--- config.mk ---
export PLATFORM = asap7
export DESIGN_NAME = alu_decode_stage
export DESIGN_NICKNAME = d
export VERILOG_FILES = /design/src/rtl/alu_pkg.sv /design/src/rtl/rv_alu_decoder.sv /design/src/rtl/alu_decode_stage.sv
export SDC_FILE = /design/constraint.sdc
export NUM_CORES = 1
export LEC_CHECK = 0
export ABC_AREA = 1
export BUFFER_PORTS_ARGS = -buffer_cell BUFx2_ASAP7_75t_R
export CORE_AREA = 0.8 0.8 18.5 18.7
export CORNER = WC
export CTS_BUF_LIST = BUFx4_ASAP7_75t_R BUFx8_ASAP7_75t_R
export DETAILED_ROUTE_END_ITERATION = 10
export DIE_AREA = 0 0 19.3 19.5
export HOLD_SLACK_MARGIN = 6.0
export PLACE_DENSITY = 0.64
export SKIP_CTS_REPAIR_TIMING = 1
export SYNTH_ARGS = -nofsm -noshare
export SYNTH_HDL_FRONTEND = slang
export SYNTH_HIERARCHICAL = 1
export SYNTH_MINIMUM_KEEP_SIZE = 0
export SYNTH_SLANG_ARGS = --single-unit
export TNS_END_PERCENT = 1
--- constraint.sdc ---
# times in ps, capacitances in fF
create_clock -name clk -period 371 [get_ports clk]
set_input_delay 37.1 -clock clk [delete_from_list [all_inputs] [get_ports clk]]
set_output_delay 37.1 -clock clk [all_outputs]
set_load 1 [all_outputs]
--- src/rtl/alu_pkg.sv ---
// Shared ALU select encoding and RV32I decode constants.
// Imported by the decode stage, its decoder and the ALU.
package alu_pkg;

    typedef enum logic [4:0] {
        OP_ADD   = 5'd0,
        OP_SUB   = 5'd1,
        OP_SLL   = 5'd2,
        OP_SLT   = 5'd3,
        OP_SLTU  = 5'd4,
        OP_XOR   = 5'd5,
        OP_SRL   = 5'd6,
        OP_SRA   = 5'd7,
        OP_OR    = 5'd8,
        OP_AND   = 5'd9,
        OP_ADDI  = 5'd10,
        OP_SLTI  = 5'd11,
        OP_SLTIU = 5'd12,
        OP_XORI  = 5'd13,
        OP_ORI   = 5'd14,
        OP_ANDI  = 5'd15,
        OP_SLLI  = 5'd16,
        OP_SRLI  = 5'd17,
        OP_SRAI  = 5'd18,
        OP_LUI   = 5'd19,
        OP_AUIPC = 5'd20
    } alu_op_e;

    localparam logic [6:0] OPC_OP     = 7'b0110011;
    localparam logic [6:0] OPC_OP_IMM = 7'b0010011;
    localparam logic [6:0] OPC_LUI    = 7'b0110111;
    localparam logic [6:0] OPC_AUIPC  = 7'b0010111;

    localparam logic [6:0] F7_BASE = 7'b0000000;
    localparam logic [6:0] F7_ALT  = 7'b0100000;

endpackage

--- src/rtl/rv_alu_decoder.sv ---
// Combinational RV32I ALU-class decoder: select, operands, rd.
// Illegal words decode to a harmless add of zeros.
module rv_alu_decoder
    import alu_pkg::*;
#(
    parameter int WIDTH = 32
) (
    input  logic [31:0]      instr,
    input  logic [WIDTH-1:0] pc,
    input  logic [WIDTH-1:0] rs1_data,
    input  logic [WIDTH-1:0] rs2_data,
    output alu_op_e          sel,
    output logic [WIDTH-1:0] in1,
    output logic [WIDTH-1:0] in2,
    output logic [4:0]       rd,
    output logic             rd_we,
    output logic             illegal
);

    logic [6:0] opc;
    logic [2:0] f3;
    logic [6:0] f7;

    logic signed [11:0] imm_i;
    logic signed [31:0] imm_u;
    logic [WIDTH-1:0]   shamt;

    alu_op_e          sel_raw;
    logic [WIDTH-1:0] in1_raw;
    logic [WIDTH-1:0] in2_raw;
    logic             legal;

    assign opc   = instr[6:0];
    assign f3    = instr[14:12];
    assign f7    = instr[31:25];
    assign imm_i = instr[31:20];
    assign imm_u = {instr[31:12], 12'b0};
    assign shamt = WIDTH'(instr[24:20]);

    always_comb begin
        sel_raw = OP_ADD;
        in1_raw = '0;
        in2_raw = '0;
        legal   = 1'b0;
        unique case (1'b1)
            (opc == OPC_OP): begin
                in1_raw = rs1_data;
                in2_raw = rs2_data;
                if (f7 == F7_BASE) begin
                    legal = 1'b1;
                    case (f3)
                        3'b000:  sel_raw = OP_ADD;
                        3'b001:  sel_raw = OP_SLL;
                        3'b010:  sel_raw = OP_SLT;
                        3'b011:  sel_raw = OP_SLTU;
                        3'b100:  sel_raw = OP_XOR;
                        3'b101:  sel_raw = OP_SRL;
                        3'b110:  sel_raw = OP_OR;
                        default: sel_raw = OP_AND;
                    endcase
                end else if (f7 == F7_ALT && f3 == 3'b000) begin
                    legal   = 1'b1;
                    sel_raw = OP_SUB;
                end else if (f7 == F7_ALT && f3 == 3'b101) begin
                    legal   = 1'b1;
                    sel_raw = OP_SRA;
                end
            end
            (opc == OPC_OP_IMM): begin
                in1_raw = rs1_data;
                in2_raw = WIDTH'(imm_i);
                legal   = 1'b1;
                case (f3)
                    3'b000: sel_raw = OP_ADDI;
                    3'b010: sel_raw = OP_SLTI;
                    3'b011: sel_raw = OP_SLTIU;
                    3'b100: sel_raw = OP_XORI;
                    3'b110: sel_raw = OP_ORI;
                    3'b111: sel_raw = OP_ANDI;
                    3'b001: begin
                        sel_raw = OP_SLLI;
                        in2_raw = shamt;
                        legal   = (f7 == F7_BASE);
                    end
                    default: begin
                        in2_raw = shamt;
                        if (f7 == F7_BASE) begin
                            sel_raw = OP_SRLI;
                        end else if (f7 == F7_ALT) begin
                            sel_raw = OP_SRAI;
                        end else begin
                            legal = 1'b0;
                        end
                    end
                endcase
            end
            (opc == OPC_LUI): begin
                legal   = 1'b1;
                sel_raw = OP_LUI;
                in2_raw = WIDTH'(imm_u);
            end
            (opc == OPC_AUIPC): begin
                legal   = 1'b1;
                sel_raw = OP_AUIPC;
                in1_raw = pc;
                in2_raw = WIDTH'(imm_u);
            end
            default: legal = 1'b0;
        endcase
    end

    assign sel     = legal ? sel_raw : OP_ADD;
    assign in1     = legal ? in1_raw : '0;
    assign in2     = legal ? in2_raw : '0;
    assign rd      = instr[11:7];
    assign rd_we   = legal && (rd != 5'd0);
    assign illegal = !legal;

endmodule

--- src/rtl/alu_decode_stage.sv ---
// Decode stage feeding the ALU: valid/ready capture into a
// single output register with backpressure and flush.
module alu_decode_stage
    import alu_pkg::*;
#(
    parameter int WIDTH = 32
) (
    input  logic             clk,
    input  logic             rst,
    input  logic             if_valid,
    output logic             if_ready,
    input  logic [31:0]      if_instr,
    input  logic [WIDTH-1:0] if_pc,
    output logic [4:0]       rf_rs1_addr,
    output logic [4:0]       rf_rs2_addr,
    input  logic [WIDTH-1:0] rf_rs1_data,
    input  logic [WIDTH-1:0] rf_rs2_data,
    input  logic             flush,
    output logic             ex_valid,
    input  logic             ex_ready,
    output logic [WIDTH-1:0] ex_in1,
    output logic [WIDTH-1:0] ex_in2,
    output logic [4:0]       ex_sel,
    output logic [4:0]       ex_rd,
    output logic             ex_rd_we,
    output logic [WIDTH-1:0] ex_pc,
    output logic             ex_illegal
);

    alu_op_e          dec_sel;
    logic [WIDTH-1:0] dec_in1;
    logic [WIDTH-1:0] dec_in2;
    logic [4:0]       dec_rd;
    logic             dec_rd_we;
    logic             dec_illegal;
    logic             capture;

    assign rf_rs1_addr = if_instr[19:15];
    assign rf_rs2_addr = if_instr[24:20];

    assign if_ready = !ex_valid || ex_ready;
    assign capture  = if_valid && if_ready && !flush;

    rv_alu_decoder #(
        .WIDTH (WIDTH)
    ) u_dec (
        .instr    (if_instr),
        .pc       (if_pc),
        .rs1_data (rf_rs1_data),
        .rs2_data (rf_rs2_data),
        .sel      (dec_sel),
        .in1      (dec_in1),
        .in2      (dec_in2),
        .rd       (dec_rd),
        .rd_we    (dec_rd_we),
        .illegal  (dec_illegal)
    );

    // Payload only moves on capture; flush just drops the valid bit.
    always_ff @(posedge clk) begin
        if (rst) begin
            ex_valid   <= 1'b0;
            ex_in1     <= '0;
            ex_in2     <= '0;
            ex_sel     <= OP_ADD;
            ex_rd      <= '0;
            ex_rd_we   <= 1'b0;
            ex_pc      <= '0;
            ex_illegal <= 1'b0;
        end else if (flush) begin
            ex_valid <= 1'b0;
        end else if (capture) begin
            ex_valid   <= 1'b1;
            ex_in1     <= dec_in1;
            ex_in2     <= dec_in2;
            ex_sel     <= dec_sel;
            ex_rd      <= dec_rd;
            ex_rd_we   <= dec_rd_we;
            ex_pc      <= if_pc;
            ex_illegal <= dec_illegal;
        end else if (ex_ready) begin
            ex_valid <= 1'b0;
        end
    end

endmodule

==> results of run 1 <==
## sequential cells by signal, summed over array words and instances (netlist names)
name,flops
ex_rd_we,1
ex_pc,32
ex_in2,32
ex_valid,1
ex_in1,32
ex_rd,5
ex_sel,5
ex_illegal,1
## critical path: stages (launching register included)
cell and delay (ps):
DFFHQNx1 102, NOR2x2 49, BUFx2 43, BUFx8 57, OAI21x1 34, AOI21x1 21
## final cells by class
cell class,instances,area share
Clock buffer,11,0.00762
Tap cell,132,0.0245
Multi-Input combinational cell,627,0.488
Clock inverter,4,0.00260
Timing Repair Buffer,460,0.237
Inverter,131,0.0377
Sequential cell,109,0.203
Timing Repair inverter,1,0.000558
## worst paths after layout
check        slack, ps    endpoint         start  cells past startpoint
min reg2reg         92  ex_in1[10]    ex_in1[10]                      3
max                  6   ex_in2[6]      ex_valid                      5
min                 11   ex_in2[2]  if_instr[22]                      5
max reg2reg          6   ex_in2[6]      ex_valid                      5
## power by group through the flow
stage / Sequential, mW / Combinational (mW) / Clock, mW
2_1_floorplan: 0.291 / 0.0723 / 0
3_3_place_gp: 0.291 / 0.118 / 0
3_5_place_dp: 0.291 / 0.118 / 0
4_1_cts: 0.279 / 0.119 / 0.150
5_1_grt: 0.279 / 0.137 / 0.158
6_report: 0.279 / 0.131 / 0.148
## per-layer routing
metal	up-vias	share of wire	routed length, um	GRT usage
M3	568	0.48	1490	0.192
M4	131	0.095	297	0.0293
M2	5361	0.40	1250	0.229
M5	2	0.030	95	0.0257
M6	0	0	0	0
M1	3959	-	-	-
M7	-	0	0	0
## cell usage after synthesis
cell,count,area share
AND2x2,8,0.0057
AND2x4,1,0.0012
AND3x1,41,0.029
AO21x1,2,0.0014
AOI21x1,219,0.21
AOI22x1,5,0.0059
BUFx12f,3,0.0064
BUFx2,74,0.044
BUFx3,20,0.014
BUFx4f,5,0.0047
BUFx6f,6,0.0071
DFFHQNx1,109,0.26
INVx1,128,0.045
INVx2,2,0.00095
INVx3,1,0.00059
NAND2x1,36,0.026
NAND2x2,2,0.0024
NAND3x1,151,0.20
NOR2x1,39,0.028
NOR2x2,4,0.0047
NOR3x1,1,0.0013
OA21x2,3,0.0025
OAI21x1,114,0.11
OR4x1,1,0.00083
## stage by stage
stage	std cells	setup TNS, ps
after floorplan	975	0
after global placement	1363	-1225
after detailed placement	1363	-1280
after CTS	1378	-28.2
after global routing	1475	0
final	1475	0
## logic make-up after synthesis
family                 Yosys count
flip-flops                     109
AO/OA/AOI/OAI                  343
buffers and inverters          239
AND/OR/NAND/NOR                284
==> impl_metrics.py, run 1 <==
metrics = {
    "placed_design": {
        "io_buffers": 252,
        "gp_congestion": 0.560,
        "place_hpwl_um": 2370,
        "dpl-instance-area_sq_um": 148,
        "pre_cts_ws_ps": -28.8,
    },
    "routing": {
        "drc_errors": 0,
        "wire_per_inst_um": 2.12,
        "routed_wl_um": 3130,
        "via_count": 10000,
        "drt_iter0_drc": 200,
        "vias_per_cell": 6.79,
        "firstDrtPassIters": 3,
        "ant_nets": 0,
    },
    "setup_path": {
        "worst-endpoint-arrival_ps": 444,
        "crit_fanout": 40,
        "worst_setup_path_end_kind": "flip-flop",
        "worst-setup-path-type": "reg2reg",
        "start_kind": "flip-flop",
        "required_ps": 449,
    },
    "synthesis": {
        "synth_warnings": 33,
        "synth-simple-area-share": 0.295,
        "synth_cells": 975,
        "synth.avg_cell_area_sq_um": 0.127,
        "synth_seq_cells": 109,
        "synth_compound_area_frac": 0.325,
        "syn_area_sq_um": 123,
        "synthXorXnorAreaFrac": 0,
        "synthAdderAreaFrac": 0,
        "synth_cell_types": 24,
        "synth_comb_area_leader": "compound AO/OA/AOI/OAI gates",
        "synth_nets": 1108,
        "yosysSeqAreaShare": 0.258,
    },
    "cts": {
        "cts_tree": "done",
        "ctsRootBufferMaster": "BUFx4",
        "clk_latency_ps": 102,
        "numCtsBuffers": 9,
        "cts.sinks": 109,
        "max-clock-path-buffers": 2,
        "h-tree-depth": 3,
        "clkSlewWorstSetupHoldPaths_ps": 52,
    },
    "pwr": {
        "pwr-share-clk": 0.265,
        "combinationalPowerShare": 0.235,
        "p_seq_frac": 0.500,
        "finalPower_mw": 0.558,
        "ir_drop_v": 0.00157,
        "swShare": 0.313,
        "p_int_mw": 0.382,
        "powerDensity_nw_per_um2": 3560,
        "leakagePower_nw": 1930,
        "netSwitchingPower_mw": 0.175,
    },
    "sta": {
        "drv_slew": 0,
        "max_freq_mhz": 2740,
        "maxSlewHeadroom": 0.424,
        "holdWs_ps": 10.7,
        "hold_viol": 0,
        "fin_ws_ps": 5.58,
        "finalSetupViolCount": 0,
        "skew_ps": 8.27,
        "worst_pin_slew_ps": 184,
        "min_period_ps": 365,
        "rsz0062_at_grt": "no",
        "period_share": 0.985,
    },
    "job": {
        "cap_violations": 0,
    },
    "cells_and_area": {
        "final_common_cell": "BUFx2",
        "utilization": 0.499,
        "final_area_sq_um": 157,
        "regArea_sq_um": 31.8,
        "finalNetCount": 1472,
        "antennaDiodeCount": 0,
        "area_growth_pct": 27.2,
        "multiInputGateArea_sq_um": 76.5,
        "fillers": 1626,
        "layout-drive-gt1-share": 0.372,
        "final_cell_mix": "BUFx2, AOI21x1, NAND3x1, INVx1, OAI21x1",
    },
    "hold_path": {
        "hp-class": "in2reg",
    },
    "floorplan": {
        "initial_core_util": 0.392,
        "fp.dieW_um": 19.3,
        "rows": 66,
        "io_pins": 253,
        "die-area_sq_um": 376,
        "die_h_um": 19.5,
        "core_area_sq_um": 315,
    },
    "global_routing": {
        "grt_pass1_vias": 9002,
        "grt_util_all_layers": 0.0978,
        "grt_start_max_net_pins": 46,
        "grt_pass1_wl_um": 4660,
        "grt_overflow_total": 0,
    },
    "outcome": {
        "outcome": "finished clean",
    },
}
Note: power is estimated with default switching activity, not from simulation.
==> inputs of run 2 (changes only) <==
--- a/config.mk
+++ b/config.mk
@@ -5,15 +5,14 @@
 export SDC_FILE = /design/constraint.sdc
 export NUM_CORES = 1
 export LEC_CHECK = 0
-export ABC_AREA = 1
 export BUFFER_PORTS_ARGS = -buffer_cell BUFx2_ASAP7_75t_R
-export CORE_AREA = 0.8 0.8 18.5 18.7
+export CORE_AREA = 0.8 0.8 16.6 16.8
 export CORNER = WC
 export CTS_BUF_LIST = BUFx4_ASAP7_75t_R BUFx8_ASAP7_75t_R
 export DETAILED_ROUTE_END_ITERATION = 10
-export DIE_AREA = 0 0 19.3 19.5
-export HOLD_SLACK_MARGIN = 6.0
-export PLACE_DENSITY = 0.64
+export DIE_AREA = 0 0 17.4 17.6
+export HOLD_SLACK_MARGIN = 8.0
+export PLACE_DENSITY = 0.66
 export SKIP_CTS_REPAIR_TIMING = 1
 export SYNTH_ARGS = -nofsm -noshare
 export SYNTH_HDL_FRONTEND = slang
==> run 2 against run 1 <==
Utilization down 4.6 points. Register-to-register slack about the same. First-iteration DRC count down 9.0%. Global-route usage up 0.38 points. Final area down 28%. Hold slack better by 6.3 ps. Non-clock buffer count down 108. Critical endpoint is now ex_in2[4].
==> impl_metrics.py, run 2 <==
metrics = {
    "routing": {
        "wl_m3_um": 1200,
        "wire_per_inst_um": 2.43,
        "dr_wl_m4_um": 343,
        "via_count": 8419,
        "vias_per_cell": 7.52,
        "firstDrtPassIters": 4,
        "routed_wl_um": 2720,
        "drc_errors": 0,
        "ant_nets": 0,
        "wl_m2_um": 1080,
        "drt_iter0_drc": 182,
    },
    "hold_path": {
        "hp-class": "in2reg",
    },
    "cells_and_area": {
        "utilization": 0.452,
        "instances_no_fill": 1120,
        "top_regs": "ex_in1 (32), ex_in2 (32), ex_pc (32)",
        "layout-drive-gt1-share": 0.568,
        "finalNetCount": 1130,
        "final_cell_mix": "BUFx2, INVx1, OR4x1, OA211x2, DFFHQNx1",
        "antennaDiodeCount": 0,
        "final_common_cell": "BUFx2",
        "area_growth_pct": 16.1,
        "fillers": 1294,
    },
    "cts": {
        "max-clock-path-buffers": 2,
        "numCtsBuffers": 9,
        "cts_tree": "done",
        "h-tree-depth": 3,
        "cts.sinks": 109,
        "clkSlewWorstSetupHoldPaths_ps": 55,
        "clk_latency_ps": 102,
        "ctsRootBufferMaster": "BUFx4",
    },
    "job": {
        "cap_violations": 0,
    },
    "floorplan": {
        "io_pins": 253,
        "die_h_um": 17.6,
        "core_area_sq_um": 251,
        "fp.dieW_um": 17.4,
        "die-area_sq_um": 306,
        "rows": 59,
        "initial_core_util": 0.389,
    },
    "sta": {
        "maxSlewHeadroom": 0.418,
        "max_freq_mhz": 2740,
        "setup_tns_ps": 0,
        "period_share": 0.983,
        "skew_ps": 8.84,
        "rsz0062_at_grt": "no",
        "fin_ws_ps": 6.21,
        "hold_viol": 0,
        "holdWs_ps": 17.0,
        "worst_pin_slew_ps": 186,
        "finalSetupViolCount": 0,
        "min_period_ps": 365,
        "drv_slew": 0,
    },
    "synthesis": {
        "synthTopCellsByCount": "BUFx2, INVx1, DFFHQNx1, OA211x2, OR4x1",
        "synth_cells": 843,
        "synth_nets": 976,
        "syn_area_sq_um": 97.8,
        "yosysMostFrequentCell": "BUFx2",
        "yosys.area.top_type": "DFFHQNx1",
        "yosysSeqAreaShare": 0.325,
        "synth_warnings": 33,
        "synth.avg_cell_area_sq_um": 0.116,
        "async_reset_ff_frac": 0,
        "ys_top_cells_by_area": "DFFHQNx1, OA211x2, BUFx2, OR4x1, INVx1",
        "synth_seq_cells": 109,
        "synth_top_area_share": 0.325,
        "synthFlopType": "DFFHQNx1",
        "synth_cell_types": 33,
    },
    "global_routing": {
        "grt_pass1_wl_um": 3950,
        "grt_util_all_layers": 0.102,
        "grt_start_max_net_pins": 56,
        "grt_pass1_vias": 7392,
        "grt_overflow_total": 0,
    },
    "pwr": {
        "powerDensity_nw_per_um2": 5190,
        "leakagePower_nw": 1520,
        "ir_drop_v": 0.00183,
    },
    "placed_design": {
        "place_inst": 1065,
        "pre_cts_ws_ps": -90.5,
        "io_buffers": 252,
        "gp_congestion": 0.554,
        "place_hpwl_um": 1940,
    },
    "outcome": {
        "outcome": "finished clean",
    },
    "setup_path": {
        "crit_fanout": 50,
        "worst-endpoint-arrival_ps": 445,
        "start_kind": "flip-flop",
        "worst_setup_path_end_kind": "flip-flop",
        "required_ps": 452,
        "worst-setup-path-type": "reg2reg",
    },
}
run 2: final cells by class:
| type | count | area (sq um) | share of cell area |
|---|---|---|---|
| tap | 118 | 3.44 | 0.0303 |
| clock inverter | 7 | 1.33 | 0.0117 |
| clock buffer | 9 | 0.919 | 0.00809 |
| timing repair buffer | 352 | 27.3 | 0.240 |
| multi-input combinational | 402 | 43.3 | 0.381 |
| inverter | 123 | 5.48 | 0.0483 |
| sequential | 109 | 31.8 | 0.280 |
run 2: stage by stage:
step	instance area, sq um	power, mW
after floorplan	98.3	0.410
after global placement	109	0.441
after detailed placement	109	0.441
after CTS	111	0.587
after global routing	114	0.608
final	114	0.590
run 2: cell families (layout without fill, tap and decap cells):
family,after synthesis,in the layout,synth area share
AOI/OAI and AO/OA,213,213,0.250
xor gates and xnor gates,1,1,0.00164
DFF,109,109,0.325
buffers and inverters,332,491,0.234
and+or+nand+nor,188,188,0.189
run 2: power breakdown:
| part | switching (mW) | internal (mW) | total, mW |
|---|---|---|---|
| Clock | 0.108 | 0.0468 | 0.154 |
| Sequential | 0.00450 | 0.293 | 0.298 |
| Combinational | 0.0628 | 0.0738 | 0.138 |
| Total | 0.175 | 0.414 | 0.590 |
run 2: routing by layer:
metal / GRT usage / part of all wire / vias up
M7: 0 / 0 / -
M6: 0 / 0 / 0
M5: 0.0264 / 0.034 / 0
M4: 0.0440 / 0.13 / 120
M3: 0.186 / 0.44 / 681
M2: 0.243 / 0.40 / 4439
M1: - / - / 3179
run 2: worst max-delay path: stages, from the launching register on:
cell and delay [ps]:
DFFHQNx1 104, NOR2x2 31, INVx2 17, AND3x1 49, BUFx6f 57, OA211x2 62
run 2: final timing paths:
check	from	endpoint	slack, ps	cells after the start
worst max-delay path	ex_valid	ex_in2[4]	6	5
worst min-delay path	flush	ex_valid	17	3
worst max register to register	ex_valid	ex_in2[4]	6	5
worst min register to register	ex_in1[21]	ex_in1[21]	102	2
